## config.mk

```make
export PLATFORM = ihp-sg13g2
export DESIGN_NAME = pifo_task_scheduler
export DESIGN_NICKNAME = d
export VERILOG_FILES = /design/src/rtl/pifo_sched_pkg.sv /design/src/rtl/pifo_sched_tree_fifo.sv /design/src/rtl/pifo_task_scheduler.sv
export SDC_FILE = /design/constraint.sdc
export NUM_CORES = 1
export LEC_CHECK = 0
export BUFFER_PORTS_ARGS = -buffer_cell sg13g2_buf_2
export CAP_MARGIN = 25
export CORE_MARGIN = 25
export CORE_UTILIZATION = 55
export CTS_CLUSTER_DIAMETER = 120
export DETAILED_ROUTE_END_ITERATION = 8
export PLACE_DENSITY_LB_ADDON = 0.2
export SLEW_MARGIN = 20
export SYNTH_ARGS = -nofsm -noshare
export SYNTH_HDL_FRONTEND = slang
export SYNTH_SLANG_ARGS = --single-unit
```

## constraint.sdc

```tcl
create_clock -name i_clk -period 1.8 [get_ports i_clk]
set_input_delay 0.36 -clock i_clk [delete_from_list [all_inputs] [get_ports i_clk]]
set_output_delay 0.36 -clock i_clk [all_outputs]
set_load 0.005 [all_outputs]
```

## src/rtl/pifo_sched_pkg.sv

```systemverilog
// -----------------------------------------------------------------------------
// pifo_sched_pkg
// Shared types and helpers for the multi-tree PIFO task scheduler.
//   task_t     : task word at the default widths (metadata + priority)
//   tree_id_t  : tree index at the default tree count
//   MODE_RR    : round-robin arbitration
//   MODE_SP    : strict priority, lowest tree id wins
//   rr_pick()  : round-robin search over an eligibility mask
// -----------------------------------------------------------------------------
package pifo_sched_pkg;

   localparam int PTW_DEF      = 16;
   localparam int MTW_DEF      = 0;
   localparam int TREE_NUM_DEF = 4;

   localparam int MODE_RR = 0;
   localparam int MODE_SP = 1;

   // Upper bound on tree count handled by rr_pick's fixed-width mask.
   localparam int MAX_TREES = 32;
   localparam int MAX_IDX_W = $clog2(MAX_TREES);

   typedef logic [MTW_DEF+PTW_DEF-1:0]     task_t;
   typedef logic [$clog2(TREE_NUM_DEF)-1:0] tree_id_t;

   typedef struct packed {
      logic                 found;
      logic [MAX_IDX_W-1:0] idx;
   } pick_t;

   // First set bit of elig[n-1:0] found by walking upward from start with
   // wrap at n. start must be < n.
   function automatic pick_t rr_pick(input logic [MAX_TREES-1:0] elig,
                                     input int unsigned          start,
                                     input int unsigned          n);
      pick_t       r;
      int unsigned k;
      r = '0;
      for (int unsigned i = 0; i < MAX_TREES; i++) begin
         if (i < n) begin
            k = start + i;
            if (k >= n) k = k - n;
            if (!r.found && elig[k]) begin
               r.found = 1'b1;
               r.idx   = MAX_IDX_W'(k);
            end
         end
      end
      return r;
   endfunction

endpackage

```

## src/rtl/pifo_sched_tree_fifo.sv

```systemverilog
// -----------------------------------------------------------------------------
// pifo_sched_tree_fifo
// Single-tree task FIFO. The parent only strobes push when not full and pop
// when not empty, so the strobes are taken as already qualified.
//   i_clk, i_arst_n : clock, asynchronous active-low reset
//   i_push          : write i_push_data at the tail
//   i_push_data     : task word
//   i_pop           : retire the head entry
//   o_head          : current head entry (valid when !o_empty)
//   o_full, o_empty : decoded from the occupancy count
// -----------------------------------------------------------------------------
module pifo_sched_tree_fifo #(
   parameter int W     = 16,
   parameter int DEPTH = 16
) (
   input  logic         i_clk,
   input  logic         i_arst_n,
   input  logic         i_push,
   input  logic [W-1:0] i_push_data,
   input  logic         i_pop,
   output logic [W-1:0] o_head,
   output logic         o_full,
   output logic         o_empty
);

   localparam int             AW       = $clog2(DEPTH);
   localparam logic [AW:0]    FULL_CNT = (AW+1)'(DEPTH);

   logic [W-1:0]  mem [DEPTH];
   logic [AW-1:0] wr_ptr;
   logic [AW-1:0] rd_ptr;
   logic [AW:0]   count;

   // NOTE: storage carries no reset; the count alone defines which entries
   // are live, so resetting the array would only cost flops and routing.
   always_ff @(posedge i_clk) begin
      if (i_push) mem[wr_ptr] <= i_push_data;
   end

   // NOTE: sequential state uses non-blocking assignments so every flop
   // samples pre-edge values regardless of process evaluation order.
   always_ff @(posedge i_clk or negedge i_arst_n) begin
      if (!i_arst_n) begin
         wr_ptr <= '0;
         rd_ptr <= '0;
         count  <= '0;
      end else begin
         if (i_push) wr_ptr <= wr_ptr + 1'b1;
         if (i_pop)  rd_ptr <= rd_ptr + 1'b1;
         case ({i_push, i_pop})
            2'b10:   count <= count + 1'b1;
            2'b01:   count <= count - 1'b1;
            default: count <= count;
         endcase
      end
   end

   assign o_head  = mem[rd_ptr];
   assign o_full  = (count == FULL_CNT);
   assign o_empty = (count == '0);

endmodule

```

## src/rtl/pifo_task_scheduler.sv

```systemverilog
// -----------------------------------------------------------------------------
// pifo_task_scheduler
// Per-tree task queues in front of the BMW PIFO trees. Pushes are steered to
// the tree named by i_push_tree_id; each pop picks one non-empty, enabled tree
// (round-robin or strict priority) and returns its head one cycle later.
//   i_clk, i_arst_n  : clock, asynchronous active-low reset
//   i_push           : push request, target i_push_tree_id, word i_push_data
//   i_pop            : pop request
//   i_tree_en        : per-tree pop enable mask
//   o_pop_valid      : registered pop result strobe
//   o_pop_tree_id    : tree of popped task (holds when no grant)
//   o_pop_data       : popped task (holds when no grant)
//   o_tree_full      : per-tree full flags
//   o_tree_empty     : per-tree empty flags
//   o_push_drop      : pulse, previous push was discarded
//   o_pop_underflow  : pulse, previous pop found no eligible tree
// -----------------------------------------------------------------------------
module pifo_task_scheduler
   import pifo_sched_pkg::*;
#(
   parameter int PTW           = PTW_DEF,
   parameter int MTW           = MTW_DEF,
   parameter int TREE_NUM      = TREE_NUM_DEF,
   parameter int DEPTH         = 16,
   parameter int MODE          = MODE_RR,
   parameter int TREE_NUM_BITS = $clog2(TREE_NUM)
) (
   input  logic                     i_clk,
   input  logic                     i_arst_n,
   input  logic                     i_push,
   input  logic [TREE_NUM_BITS-1:0] i_push_tree_id,
   input  logic [MTW+PTW-1:0]       i_push_data,
   input  logic                     i_pop,
   input  logic [TREE_NUM-1:0]      i_tree_en,
   output logic                     o_pop_valid,
   output logic [TREE_NUM_BITS-1:0] o_pop_tree_id,
   output logic [MTW+PTW-1:0]       o_pop_data,
   output logic [TREE_NUM-1:0]      o_tree_full,
   output logic [TREE_NUM-1:0]      o_tree_empty,
   output logic                     o_push_drop,
   output logic                     o_pop_underflow
);

   localparam int            DW      = MTW + PTW;
   localparam int            TW      = TREE_NUM_BITS;
   localparam logic [TW-1:0] LAST_ID = TW'(TREE_NUM - 1);

   logic [TREE_NUM-1:0]  push_sel;
   logic [TREE_NUM-1:0]  pop_sel;
   logic [TREE_NUM-1:0]  elig;
   logic [MAX_TREES-1:0] elig_wide;
   logic [DW-1:0]        heads [TREE_NUM];
   logic                 push_accept;
   logic                 grant;
   logic [TW-1:0]        grant_id;
   logic [TW-1:0]        rr_ptr;
   pick_t                pick;

   // A tree id outside 0..TREE_NUM-1 matches no select line and is dropped.
   // Eligibility uses the pre-edge empty flag, so a task pushed this cycle
   // can never be popped in the same cycle.
   for (genvar t = 0; t < TREE_NUM; t++) begin : g_tree
      assign push_sel[t] = i_push && (i_push_tree_id == TW'(t)) && !o_tree_full[t];
      assign pop_sel[t]  = grant && (grant_id == TW'(t));
      assign elig[t]     = !o_tree_empty[t] && i_tree_en[t];

      pifo_sched_tree_fifo #(
         .W     (DW),
         .DEPTH (DEPTH)
      ) u_fifo (
         .i_clk       (i_clk),
         .i_arst_n    (i_arst_n),
         .i_push      (push_sel[t]),
         .i_push_data (i_push_data),
         .i_pop       (pop_sel[t]),
         .o_head      (heads[t]),
         .o_full      (o_tree_full[t]),
         .o_empty     (o_tree_empty[t])
      );
   end

   assign push_accept = |push_sel;

   // NOTE: every variable driven here gets a default first so no path can
   // leave it unassigned and infer a latch.
   always_comb begin
      elig_wide                = '0;
      elig_wide[TREE_NUM-1:0]  = elig;
      pick                     = '0;
      if (MODE == MODE_SP) begin
         // Descending walk: the last hit, i.e. the lowest id, wins.
         for (int t = TREE_NUM - 1; t >= 0; t--) begin
            if (elig[t]) begin
               pick.found = 1'b1;
               pick.idx   = MAX_IDX_W'(t);
            end
         end
      end else begin
         pick = rr_pick(elig_wide, 32'(rr_ptr), TREE_NUM);
      end
   end

   assign grant    = i_pop && pick.found;
   assign grant_id = TW'(pick.idx);

   always_ff @(posedge i_clk or negedge i_arst_n) begin
      if (!i_arst_n) begin
         rr_ptr          <= '0;
         o_pop_valid     <= 1'b0;
         o_pop_tree_id   <= '0;
         o_pop_data      <= '0;
         o_push_drop     <= 1'b0;
         o_pop_underflow <= 1'b0;
      end else begin
         o_push_drop     <= i_push && !push_accept;
         o_pop_underflow <= i_pop && !pick.found;
         o_pop_valid     <= grant;
         if (grant) begin
            o_pop_tree_id <= grant_id;
            o_pop_data    <= heads[grant_id];
            if (MODE == MODE_RR)
               rr_ptr <= (grant_id == LAST_ID) ? '0 : grant_id + 1'b1;
         end
      end
   end

endmodule

```

## ihp-sg13g2_excerpts/config.mk

```make
# Excerpt of ihp-sg13g2/config.mk
# The design's config.mk overrides what is set with ?=.
export DONT_USE_CELLS += \
sg13g2_lgcp_1 \
sg13g2_sighold \
sg13g2_slgcp_1 \
sg13g2_dfrbp_2
export IO_PLACER_V ?= Metal2
export IO_PLACER_H ?= Metal3
export CORE_MARGIN ?= 17.5
export PLACE_DENSITY ?= 0.65
export MIN_ROUTING_LAYER    ?= Metal2
export MAX_ROUTING_LAYER    ?= Metal5
```

## ihp-sg13g2_excerpts/tech.lef

```lef
# Excerpt of ihp-sg13g2/lef/sg13g2_tech.lef
LAYER Metal2
  TYPE ROUTING ;
  DIRECTION VERTICAL ;
  PITCH 0.48 ;
  WIDTH 0.20 ;
END Metal2
LAYER Metal3
  TYPE ROUTING ;
  DIRECTION HORIZONTAL ;
  PITCH 0.42 ;
  WIDTH 0.20 ;
END Metal3
LAYER Metal4
  TYPE ROUTING ;
  DIRECTION VERTICAL ;
  PITCH 0.48 ;
  WIDTH 0.20 ;
END Metal4
LAYER Metal5
  TYPE ROUTING ;
  DIRECTION HORIZONTAL ;
  PITCH 0.42 ;
  WIDTH 0.20 ;
END Metal5
# Excerpt of ihp-sg13g2/lef/sg13g2_stdcell.lef
SITE CoreSite
  CLASS CORE ;
  SIZE 0.48 BY 3.78 ;
END CoreSite
```

## ihp-sg13g2_excerpts/setRC.tcl

```tcl
# Excerpt of ihp-sg13g2/setRC.tcl
# Resistance in kohm and capacitance in pF, per um of wire. Final timing uses extracted values instead.
set_layer_rc -layer Metal2 -resistance 2.53519E-03 -capacitance 1.69121E-04
set_layer_rc -layer Metal3 -resistance 1.54329E-03 -capacitance 1.82832E-04
set_layer_rc -layer Metal4 -resistance 6.31424E-04 -capacitance 1.66454E-04
set_layer_rc -layer Metal5 -resistance 6.84051E-04 -capacitance 8.57431E-05
set_wire_rc -signal -resistance 2.07259E-03 -capacitance 1.73072E-04
set_wire_rc -clock -resistance 2.48603E-03 -capacitance 1.44812E-04
```

## ihp-sg13g2_excerpts/cells.lib

```liberty
/* An excerpt, not the whole library; the values are those that the flow read. Cells: for some kinds
   of gate, the type with the most total area after synthesis of run 1. It also covers part of the
   worst setup path after layout of run 1. Some of that path's arcs have their delay table, with
   only the index points near the path's slews and loads. Of an arc's conditions, only those that
   set its delay on the path are kept. The other tables are samples, cut to their first index
   points. Everything else is left out. */
/* ihp-sg13g2/lib/sg13g2_stdcell_typ_1p20V_25C.lib */
library (sg13g2_stdcell_typ_1p20V_25C) {
  delay_model : table_lookup;
  capacitive_load_unit (1,pf);
  leakage_power_unit : "1pW";
  time_unit : "1ns";
  voltage_unit : "1V";
  nom_temperature : 25;
  nom_voltage : 1.2;
  operating_conditions (sg13g2_stdcell_typ_1p20V_25C) {
    process : 1;
    temperature : 25;
    voltage : 1.2;
  }
  lu_table_template (TIMING_DELAY_7x7ds1) {
    variable_1 : input_net_transition;
    variable_2 : total_output_net_capacitance;
  }
  power_lut_template (passive_POWER_7x1ds1) {
    variable_1 : input_transition_time;
  }
  cell (sg13g2_and2_1) {
    area : 9.072;
    pin (X) {
      direction : "output";
      function : "(A*B)";
      max_capacitance : 0.3;
      timing () {
        related_pin : "A";
        timing_sense : positive_unate;
        timing_type : combinational;
        cell_rise (TIMING_DELAY_7x7ds1) {
          index_1 ("0.0186, 0.0966");
          index_2 ("0.001, 0.0234, 0.039, 0.0648");
          values ( \
            "0.0662975, 0.135082, 0.178785, 0.250414", \
            "0.0984872, 0.168245, 0.211872, 0.283658" \
          );
        }
      }
    }
    pin (A) {
      direction : "input";
      capacitance : 0.00254256;
      rise_capacitance : 0.00254437;
      fall_capacitance : 0.00254074;
    }
    pin (B) {
      direction : "input";
      capacitance : 0.00253612;
      rise_capacitance : 0.0025895;
      fall_capacitance : 0.00248274;
    }
  }
  cell (sg13g2_buf_2) {
    area : 9.072;
    pin (X) {
      direction : "output";
      function : "A";
      max_capacitance : 0.6;
      timing () {
        related_pin : "A";
        timing_sense : positive_unate;
        timing_type : combinational;
        cell_rise (TIMING_DELAY_7x7ds1) {
          index_1 ("0.0186, 0.0966");
          index_2 ("0.001, 0.0468");
          values ( \
            "0.0560683, 0.126202", \
            "0.0935084, 0.164723" \
          );
        }
      }
    }
    pin (A) {
      direction : "input";
      capacitance : 0.00261926;
      rise_capacitance : 0.002663;
      fall_capacitance : 0.00257552;
    }
  }
  cell (sg13g2_buf_4) {
    area : 14.5152;
    cell_leakage_power : 337.354;
    pin (X) {
      direction : "output";
      function : "A";
      max_capacitance : 1.2;
    }
    pin (A) {
      direction : "input";
      capacitance : 0.00370215;
      rise_capacitance : 0.0038592;
      fall_capacitance : 0.00354511;
    }
  }
  cell (sg13g2_dfrbpq_1) {
    area : 48.9888;
    cell_leakage_power : 510.516;
    pin (Q) {
      direction : "output";
      function : "IQ";
      max_capacitance : 0.3;
    }
    pin (CLK) {
      direction : "input";
      capacitance : 0.00276968;
      rise_capacitance : 0.00296935;
      fall_capacitance : 0.00253673;
      internal_power () {
        rise_power (passive_POWER_7x1ds1) {
          index_1 ("0.0186, 0.0966");
          values ( \
            "0.0110468, 0.0106605" \
          );
        }
      }
    }
    pin (D) {
      direction : "input";
      capacitance : 0.00141962;
      rise_capacitance : 0.00140953;
      fall_capacitance : 0.00142972;
    }
    pin (RESET_B) {
      direction : "input";
      capacitance : 0.00508666;
      rise_capacitance : 0.00509659;
      fall_capacitance : 0.00507838;
    }
    ff (IQ,IQN) {
      clear : "RESET_B'";
      clocked_on : "CLK";
      next_state : "D";
    }
  }
  cell (sg13g2_dlygate4sd3_1) {
    area : 16.3296;
    pin (X) {
      direction : "output";
      function : "A";
      max_capacitance : 0.3;
      timing () {
        related_pin : "A";
        timing_sense : positive_unate;
        timing_type : combinational;
        cell_rise (TIMING_DELAY_7x7ds1) {
          index_1 ("0.0186, 0.0966, 0.174");
          index_2 ("0.001, 0.0234, 0.039");
          values ( \
            "0.345051, 0.422955, 0.467798", \
            "0.385669, 0.463611, 0.508373", \
            "0.415674, 0.493533, 0.53849" \
          );
        }
      }
    }
    pin (A) {
      direction : "input";
      capacitance : 0.00150175;
      rise_capacitance : 0.00148316;
      fall_capacitance : 0.00152035;
    }
  }
  cell (sg13g2_mux2_1) {
    area : 18.144;
    cell_leakage_power : 246.339;
    pin (X) {
      direction : "output";
      function : "(!S*A0)+(S*A1)";
      max_capacitance : 0.3;
      timing () {
        related_pin : "S";
        timing_sense : negative_unate;
        timing_type : combinational;
        when : "(A0 * !A1)";
        cell_rise (TIMING_DELAY_7x7ds1) {
          index_1 ("0.0186, 0.0966, 0.174");
          index_2 ("0.001, 0.0234");
          values ( \
            "0.115562, 0.184804", \
            "0.148863, 0.218209", \
            "0.169573, 0.238893" \
          );
        }
      }
    }
    pin (A0) {
      direction : "input";
      capacitance : 0.00278055;
      rise_capacitance : 0.00282301;
      fall_capacitance : 0.00273808;
    }
    pin (A1) {
      direction : "input";
      capacitance : 0.00288461;
      rise_capacitance : 0.0029269;
      fall_capacitance : 0.00284232;
    }
    pin (S) {
      direction : "input";
      capacitance : 0.00505031;
      rise_capacitance : 0.00509659;
      fall_capacitance : 0.00500403;
    }
  }
  cell (sg13g2_nand2_1) {
    area : 7.2576;
    pin (Y) {
      direction : "output";
      function : "!(A*B)";
      max_capacitance : 0.3;
      timing () {
        related_pin : "A";
        timing_sense : negative_unate;
        timing_type : combinational;
        cell_fall (TIMING_DELAY_7x7ds1) {
          index_1 ("0.0186, 0.0966, 0.174");
          index_2 ("0.0234, 0.039, 0.0648");
          values ( \
            "0.124142, 0.187883, 0.29313", \
            "0.165599, 0.230177, 0.335584", \
            "0.201198, 0.27019, 0.377409" \
          );
        }
      }
    }
    pin (A) {
      direction : "input";
      capacitance : 0.00288593;
      rise_capacitance : 0.00292764;
      fall_capacitance : 0.00284422;
    }
    pin (B) {
      direction : "input";
      capacitance : 0.00297812;
      rise_capacitance : 0.00309603;
      fall_capacitance : 0.0028602;
    }
  }
  cell (sg13g2_nor2b_1) {
    area : 9.072;
    pin (Y) {
      direction : "output";
      function : "!(A+!B_N)";
      max_capacitance : 0.3;
      timing () {
        related_pin : "B_N";
        timing_sense : positive_unate;
        timing_type : combinational;
        cell_rise (TIMING_DELAY_7x7ds1) {
          index_1 ("0.0186, 0.0966");
          index_2 ("0.001, 0.0234");
          values ( \
            "0.0718906, 0.203199", \
            "0.105429, 0.236985" \
          );
        }
      }
    }
    pin (A) {
      direction : "input";
      capacitance : 0.00292348;
      rise_capacitance : 0.00299738;
      fall_capacitance : 0.00284958;
    }
    pin (B_N) {
      direction : "input";
      capacitance : 0.00226593;
      rise_capacitance : 0.00229613;
      fall_capacitance : 0.00223574;
    }
  }
}
```

Cells and area after synthesis of run 1, for the excerpt's cell types
- cells by type (cell ; number ; area (um2)):
    dfrbpq_1 ; 1099 ; 53838.7
    mux2_1 ; 1049 ; 19033.1
    buf_4 ; 96 ; 1393.5
    nand2_1 ; 94 ; 682.2
    buf_2 ; 74 ; 671.3
    nor2b_1 ; 33 ; 299.4
    and2_1 ; 20 ; 181.4
    other types (34) ; 898 ; 17746.5
    total ; 3363 ; 93846.1

Slew, load and delay along the final worst setup path of run 1
With extracted wires. A load is pins plus wire; the timer also models wire resistance, so a delay can differ from the table's value at that load.
- kind: input-to-reg
- arrival at the input port: 0.3600 ns
- arcs (cell ; pins ; edge in and out ; input wire delay (ns) ; input slew (ns) ; fanout ; output load (pF) ; cell delay (ns) ; arrival at the output (ns)):
    dlygate4sd3_1 ; A->X ; rise->rise ; 0.0000 ; 0.0001 ; 1 ; 0.0042 ; 0.3465 ; 0.7066
    buf_2 ; A->X ; rise->rise ; 0.0000 ; 0.0387 ; 3 ; 0.0115 ; 0.0819 ; 0.7885
    nor2b_1 ; B_N->Y ; rise->rise ; 0.0001 ; 0.0349 ; 2 ; 0.0073 ; 0.1158 ; 0.9044
    buf_1 ; A->X ; rise->rise ; 0.0001 ; 0.0771 ; 2 ; 0.0120 ; 0.1069 ; 1.0114
    and2_1 ; A->X ; rise->rise ; 0.0001 ; 0.0580 ; 4 ; 0.0234 ; 0.1515 ; 1.1630
    nand2_1 ; B->Y ; rise->fall ; 0.0007 ; 0.1036 ; 2 ; 0.0173 ; 0.1388 ; 1.3025
    nor2_2 ; B->Y ; fall->rise ; 0.0002 ; 0.1222 ; 4 ; 0.0271 ; 0.1538 ; 1.4565
    nand2_1 ; A->Y ; rise->fall ; 0.0007 ; 0.1359 ; 5 ; 0.0430 ; 0.2663 ; 1.7234
    buf_1 ; A->X ; fall->fall ; 0.0005 ; 0.2542 ; 3 ; 0.0210 ; 0.1729 ; 1.8968
    mux2_1 ; S->X ; fall->rise ; 0.0004 ; 0.0774 ; 1 ; 0.0044 ; 0.1514 ; 2.0485
- data arrival time: 2.0485 ns
- required time: 2.0925 ns
- slack: 0.0440 ns

==> out/metrics.csv, run 1 <==
stage;metric;value;unit
timing;minimum clock period;1.76;ns
yosys;Mean Syn Cell Area;27.9;um^2
global_route;grt total ovfl;0;
worst_setup_path;Crit Path Max Fanout;5;
status;failing checks;fanout limit;
yosys;most common flop cell mapped by yosys;dfrbpq_1;
timing;Tcrit/Tclk final;97.6;%
power_and_ir_drop;maximum VDD drop;26.1;mV
worst_setup_path;critical path arrival;2.05;ns
finish;share of cells above drive strength 1;12.2;%
finish;synth-to-layout area growth;20.7;%
min_path;HP Start;i_pop;
finish;# nets final;4900;
worst_setup_path;Worst setup SP type;input port;
yosys;sequential fraction of the synthesis area;57.4;%
floorplanning;Core Region;0.168;mm^2
routing;wire per inst;35.9;um
min_path;Min-Delay Path Depth;3;
floorplanning;Ports;55;
cts;clock latency on the worst-skew pair;0.42;ns
yosys;total number of yosys warnings;1;
timing;max-fanout violation count;1;
global_route;initial antenna violation count;0;
worst_setup_path;r2r endpoint;g_tree[0].u_fifo.mem[5][4];
timing;Fin Setup TNS;0;ns
cts;clk sinks;1099;
floorplanning;Site Rows;108;
global_route;first-pass GRT wire length;258;mm
global_route;largest net degree at the start of global routing;17;
cts;CTS tree;built;
placed_design;number of port buffers;54;
cts;Max clock buf depth;4;
yosys;count of state elements after synthesis;1099;
yosys;Distinct cells, synth;41;
worst_setup_path;critical path class;in2reg;
timing;clk_skew;0.0204;ns
finish;Antenna diodes;0;
power_and_ir_drop;PD cells;805;mW/mm^2
worst_setup_path;Worst Setup End Kind;flip-flop;
worst_setup_path;Reg2Reg Launch Point;g_tree[0].u_fifo.count[2];
floorplanning;die area;0.214;mm^2
placed_design;HPWL Detailed;132;mm
floorplanning;Starting Density;55.8;%
status;status;finished with violations;
flow_run;total of max-cap violations;0;
worst_setup_path;reg2reg path depth;9;
routing;# DRC;0;
cts;H-tree levels;5;
cts;Reg clk slew, reported paths;0.03;ns
finish;commonest non-fill, non-tap cell in the layout;dfrbpq_1;
timing;WHS;0.151;ns
worst_setup_path;FF-to-FF setup slack;0.06;ns
power_and_ir_drop;Pleak;4.36;uW
global_route;gr usage total;10.4;%
timing;Worst Tran Pin Value;0.426;ns
timing;highest clock rate;569;MHz
timing;Max-slew headroom;83.0;%
routing;Antenna Nets Post-Route;0;
cts;clk root buf;buf_16;
worst_setup_path;critical path data required time;2.09;ns
routing;DRT Pass-1 Iters;5;
yosys;Synth Instances;3363;
finish;fillers;7018;
min_path;WHS Endpoint;o_pop_underflow;
routing;routed via count;29696;
routing;Via density;6.08;
cts;CTS Buf Count;187;
yosys;Cell Area, Synth;0.0938;mm^2
floorplanning;Die H;463;um
timing;final setup fails;0;
routing;drt total wl;175;mm
min_path;Hold/Removal Path Class;in2reg;
placed_design;Final GP Congestion;0.499;
timing;final hold vios;0;
floorplanning;DIE WIDTH;463;um
routing;DRT iter0 DRCs;1362;
floorplanning;Tap Cells;0;
finish;most frequent cells in the layout;dfrbpq_1, mux2_1, tiehi, buf_1, mux4_1;
global_route;vias in the first global route;32311;
timing;Final Max Tran Viols;0;
-- Yosys cell counts (2+ instances only) --
cell	instances	area [um^2]
nand2_1	94	682
nand4_1	5	54.4
nand3b_1	2	25.4
xor2_1	15	218
or2_1	2	18.1
nor3_1	11	99.8
nand2b_1	7	63.5
or4_1	4	58.1
nor2_1	26	189
dfrbpq_1	1099	53800
and3_1	6	76.2
inv_1	36	196
and4_1	4	58.1
a21oi_2	2	29.0
and2_1	20	181
nor4_2	4	87.1
xnor2_1	39	566
nor2_2	7	76.2
buf_1	187	1360
nand3_1	22	200
nor3_2	9	147
nor2b_1	33	299
a22oi_1	51	553
buf_16	3	136
a21oi_1	41	372
buf_8	56	1320
a221oi_1	21	305
a21o_1	3	38.1
mux2_1	1049	19000
buf_2	74	671
o21ai_1	29	263
mux4_1	290	11000
buf_4	96	1390
nand2_2	4	43.5
nor4_1	6	65.3
-- kinds of logic (layout without fill, tap and decap cells) --
kind of cell	after synthesis	in the layout	share of synthesized area [%]
AO/OA/AOI/OAI	147	147	1.66
XOR/XNOR	54	54	0.835
buffers and inverters	454	951	5.43
flip-flops	1099	1099	57.4
multiplexers	1340	1340	32.1
other	1	1024	0.00773
AND/OR/NAND/NOR	268	268	2.61
-- sequential cells by signal, indices dropped and copies added (netlist names) --
| name | flops |
|---|---|
| g_tree.u_fifo.count | 20 |
| o_pop_valid | 1 |
| o_pop_underflow | 1 |
| g_tree.u_fifo.wr_ptr | 16 |
| g_tree.u_fifo.mem | 1024 |
| o_pop_tree_id | 2 |
| o_push_drop | 1 |
| o_pop_data | 16 |
| g_tree.u_fifo.rd_ptr | 16 |
| rr_ptr | 2 |
-- worst max path at each step --
stage	end	startpoint	cells past startpoint
final	g_tree[0].u_fifo.mem[5][4]	i_push	10
after floorplan	g_tree[3].u_fifo.rd_ptr[3]	g_tree[1].u_fifo.count[0]	12
after global routing	g_tree[0].u_fifo.mem[5][15]	g_tree[0].u_fifo.count[2]	9
after global placement	g_tree[3].u_fifo.mem[11][13]	i_push	8
after detailed placement	g_tree[3].u_fifo.mem[11][13]	i_push_tree_id[0]	8
after CTS	o_pop_data[7]	g_tree[3].u_fifo.count[2]	9
-- routing by layer --
metal / routed length (um) / part of all wire (%) / track usage (%) / vias to the layer above
Metal2: 92000 / 52 / 24.7 / 13783
Metal1: - / - / - / 15472
Metal5: 91 / 0.052 / 0 / -
Metal4: 3430 / 2.0 / 0.257 / 13
Metal3: 79700 / 46 / 17.3 / 428
-- final cells by class --
type | instances | area [um^2] | area share [%]
tie | 1024 | 7430 | 6.56
inverter | 38 | 221 | 0.195
multi-input combinational | 1809 | 35000 | 30.9
clock buffer | 198 | 8980 | 7.93
sequential | 1099 | 53800 | 47.5
timing repair buffer | 715 | 7840 | 6.92
-- stage by stage --
step	setup slack [ns]	cells	total power, uW	util, %	area [um^2]
floorplan	0.240	4386	61500	-	101000
detailed placement	-0.0488	4667	67500	61.8	104000
global route	-0.0296	4883	94000	67.3	113000
global placement	-0.0590	4667	67100	61.8	104000
CTS	0.0274	4868	91200	67.2	113000
finish	0.0440	4883	91200	67.3	113000
-- worst max-delay path: stages --
cell           delay, ns
dlygate4sd3_1       0.35
buf_2               0.08
nor2b_1             0.12
buf_1               0.11
and2_1              0.15
nand2_1             0.14
nor2_2              0.15
nand2_1             0.27
buf_1               0.17
mux2_1              0.15
-- report_power, final --
group          switching (uW)  internal (uW)
sequential               2840          43000
combinational            8310          13300
clock                    7720          16000
-- timing repair --
| action | CTS | global route |
|---|---|---|
| setup endpoints to repair | 3 | 107 |
| endpoints found under the hold margin | 0 | 1 |
| setup buffers | 3 | 15 |
| pin swaps | 1 | 14 |
| gates resized for setup | 0 | 27 |
| hold buffers | 0 | 1 |
No activity file was read; power rests on OpenSTA's default activity.
==> inputs of run 2 (changes only) <==
==> constraint.sdc (replaced) <==
create_clock -name i_clk -period 1.8 [get_ports i_clk]
set_input_delay 0.18 -clock i_clk [delete_from_list [all_inputs] [get_ports i_clk]]
set_output_delay 0.18 -clock i_clk [all_outputs]
set_load 0.005 [all_outputs]
==> run 2 against run 1 <==
Compared with the run above:
- the run still ends with fanout limit unresolved
- power fell by 0.42%
- global-route usage fell by 0.060 points
- final area fell by 0.62%
- final cell count fell by 0.45%
- clock power barely moved
- clock-buffer cell count did not move
- first-iteration DRC count rose by 3.3%
- register-to-register slack barely moved
- maximum frequency rose by 1.4%
- via count fell by 1.1%
- critical endpoint is now g_tree[0].u_fifo.mem[12][8]
- largest power group unchanged
- highest routed layer unchanged
==> out/metrics.csv, run 2 (same netlist as run 1, synthesis figures left out) <==
stage;metric;value;unit;change
timing;max-fanout violation count;1;;unchanged
global_route;initial antenna violation count;2;;+2
floorplanning;Ports;55;;unchanged
routing;drt total wl;174;mm;-0.80%
power_and_ir_drop;maximum VDD drop;16.6;mV;-37%
worst_setup_path;critical path data required time;2.09;ns;about the same
power_and_ir_drop;Net Sw Frac;20.6;%;-0.066 points
power_and_ir_drop;combinational share of power;23.4;%;-0.3 points
worst_setup_path;Worst Setup End Kind;flip-flop;;
power_and_ir_drop;Clock power frac;26.0;%;about the same
worst_setup_path;CP Buf/Inv Count;4;;unchanged
worst_setup_path;Worst path max stage delay;0.25;ns;-0.10 ns
placed_design;placed inst area;0.103;mm^2;-1.1%
finish;commonest non-fill, non-tap cell in the layout;dfrbpq_1;;
worst_setup_path;Worst setup SP type;flip-flop;;
power_and_ir_drop;Int Power;72100;uW;-0.34%
power_and_ir_drop;Pleak;4.40;uW;+0.83%
worst_setup_path;Crit Path Max Fanout;6;;+1
routing;Metal2 wire length;91.0;mm;-1.0%
routing;Antenna Nets Post-Route;0;;unchanged
finish;Antenna diodes;0;;unchanged
finish;Cell Count, Final, Fillers Out;4861;;-0.45%
finish;most frequent cells in the layout;dfrbpq_1, mux2_1, tiehi, buf_1, mux4_1;;
floorplanning;Starting Density;55.8;%;unchanged
finish;share of cells above drive strength 1;11.4;%;-0.81 points
placed_design;number of port buffers;54;;unchanged
power_and_ir_drop;Reg power frac;50.6;%;+0.3 points
global_route;largest net degree at the start of global routing;17;;unchanged
power_and_ir_drop;PD cells;807;mW/mm^2;+0.21%
cts;CTS tree;built;;
cts;Reg clk slew, reported paths;0.02;ns;about the same
cts;CTS Buf Count;187;;unchanged
placed_design;Final GP Congestion;0.506;;+1.4%
timing;Worst Tran Pin Value;0.449;ns;+0.0233 ns
timing;minimum clock period;1.73;ns;-0.0236 ns
finish;fillers;7031;;+0.19%
finish;fin area;0.113;mm^2;-0.62%
finish;Largest regs;g_tree.u_fifo.mem: 1024 flops, g_tree.u_fifo.count: 20 flops;;
floorplanning;DIE WIDTH;463;um;unchanged
routing;routed via count;29355;;-1.1%
global_route;vias in the first global route;32199;;-0.35%
global_route;gr usage total;10.3;%;-0.060 points
finish;# nets final;4878;;-0.45%
placed_design;HPWL Detailed;130;mm;-1.1%
floorplanning;Core Region;0.168;mm^2;unchanged
timing;Final Max Tran Viols;0;;unchanged
timing;clk_skew;0.0159;ns;-0.00448 ns
worst_setup_path;worst path cell trace;nor4_2, buf_2, buf_1, a21oi_1, nand2_2, nor3_2, nand3_1, buf_2, buf_1, mux2_1;;
timing;WHS;0.112;ns;-0.0390 ns
power_and_ir_drop;Net Switching;18700;uW;-0.73%
global_route;first-pass GRT wire length;256;mm;-0.68%
cts;clk sinks;1099;;unchanged
routing;wire per inst;35.8;um;-0.35%
finish;max reg flops;1024;;unchanged
cts;clk root buf;buf_16;;
cts;clock latency on the worst-skew pair;0.41;ns;about the same
routing;routed wl Metal4;2.22;mm;-35%
floorplanning;Tap Cells;0;;unchanged
floorplanning;Die H;463;um;unchanged
worst_setup_path;Crit path max-delay family;simple AND/OR/NAND/NOR gates;;
routing;# DRC;0;;unchanged
timing;unrepaired setup endpoints after global routing;true;;
worst_setup_path;critical path arrival;2.02;ns;-0.03 ns
routing;DRT iter0 DRCs;1407;;+3.3%
timing;final setup fails;0;;unchanged
cts;H-tree levels;5;;unchanged
worst_setup_path;slowest CP cell;nor3_2;;
timing;Max-slew headroom;82.1;%;-0.93 points
routing;DRT Pass-1 Iters;5;;unchanged
timing;Tcrit/Tclk final;96.2;%;-1.3 points
status;failing checks;fanout limit;;
cts;Max clock buf depth;4;;unchanged
status;status;finished with violations;;
flow_run;total of max-cap violations;0;;unchanged
floorplanning;die area;0.214;mm^2;unchanged
finish;Reg with most FFs;g_tree.u_fifo.mem;;
min_path;Hold/Removal Path Class;in2reg;;
timing;highest clock rate;577;MHz;+1.4%
global_route;grt total ovfl;0;;unchanged
routing;Via density;6.04;;-0.70%
placed_design;Placed Cells incl. Taps;4616;;-1.1%
routing;Metal3 WL;79.9;mm;+0.17%
timing;final hold vios;0;;unchanged
finish;synth-to-layout area growth;19.9;%;
floorplanning;Site Rows;108;;unchanged
worst_setup_path;critical path class;reg2reg;;
[run 2: changes by cell type in the layout (fill, tap and decap cells not counted), moves of 6 or more]
| cell | delta |
|---|---|
| buf_16 | -10 |
| buf_4 | -22 |
| dlygate4sd3_1 | +11 |
| buf_1 | +12 |
| buf_8 | -6 |
| buf_2 | -7 |
[run 2: area by class of cell]
class | count | area (um^2) | area share, %
Clock buffer | 198 | 8980 | 7.98
Tie cell | 1024 | 7430 | 6.60
Timing Repair Buffer | 693 | 7130 | 6.33
Inverter | 38 | 221 | 0.197
Sequential cell | 1099 | 53800 | 47.8
Multi-Input combinational cell | 1809 | 35000 | 31.1
[run 2: through the flow]
step | TNS, ns | utilization [%] | power, uW | setup slack, ns
6_report | 0 | 66.9 | 90800 | 0.0676
5_1_grt | -0.247 | 66.9 | 93600 | -0.0424
3_5_place_dp | -1.07 | 61.1 | 67100 | -0.194
4_1_cts | -0.00581 | 66.6 | 90800 | -0.00581
3_3_place_gp | -0.475 | 61.1 | 66800 | -0.142
2_1_floorplan | 0 | - | 61500 | 0.240
[run 2: metal layers]
| layer | vias up | GRT usage, % | share of wire [%] |
|---|---|---|---|
| Metal3 | 306 | 17.4 | 46 |
| Metal2 | 13609 | 24.2 | 52 |
| Metal1 | 15430 | - | - |
| Metal4 | 10 | 0.143 | 1.3 |
| Metal5 | - | 0.146 | 0.40 |
[run 2: repair_timing]
action	in CTS	in global routing
gates resized for setup	9	40
setup buffers	11	24
hold buffers	11	1
setup endpoints to repair	36	195
endpoints found under the hold margin	28	1
pin swaps	7	25
[run 2: final timing paths]
kind,from,to,slack [ns],cells after the start
worst max-delay path,g_tree[0].u_fifo.count[3],g_tree[0].u_fifo.mem[12][8],0.07,10
worst min-delay path,i_push_data[3],g_tree[1].u_fifo.mem[13][3],0.11,2
worst max register to register,g_tree[0].u_fifo.count[3],g_tree[0].u_fifo.mem[12][8],0.07,10
worst min register to register,o_pop_tree_id[1],o_pop_tree_id[1],0.29,2
max in group asynchronous,i_arst_n,g_tree[3].u_fifo.rd_ptr[3],1.18,3
min in group asynchronous,i_arst_n,g_tree[2].u_fifo.count[4],0.20,2
[run 2: power groups by stage]
stage	logic, uW	clock network [uW]	registers [uW]
floorplan	16800	0	44700
global placement	20700	0	46100
detailed placement	20900	0	46200
CTS	21100	23700	46000
global route	22500	24600	46500
finish	21200	23600	46000
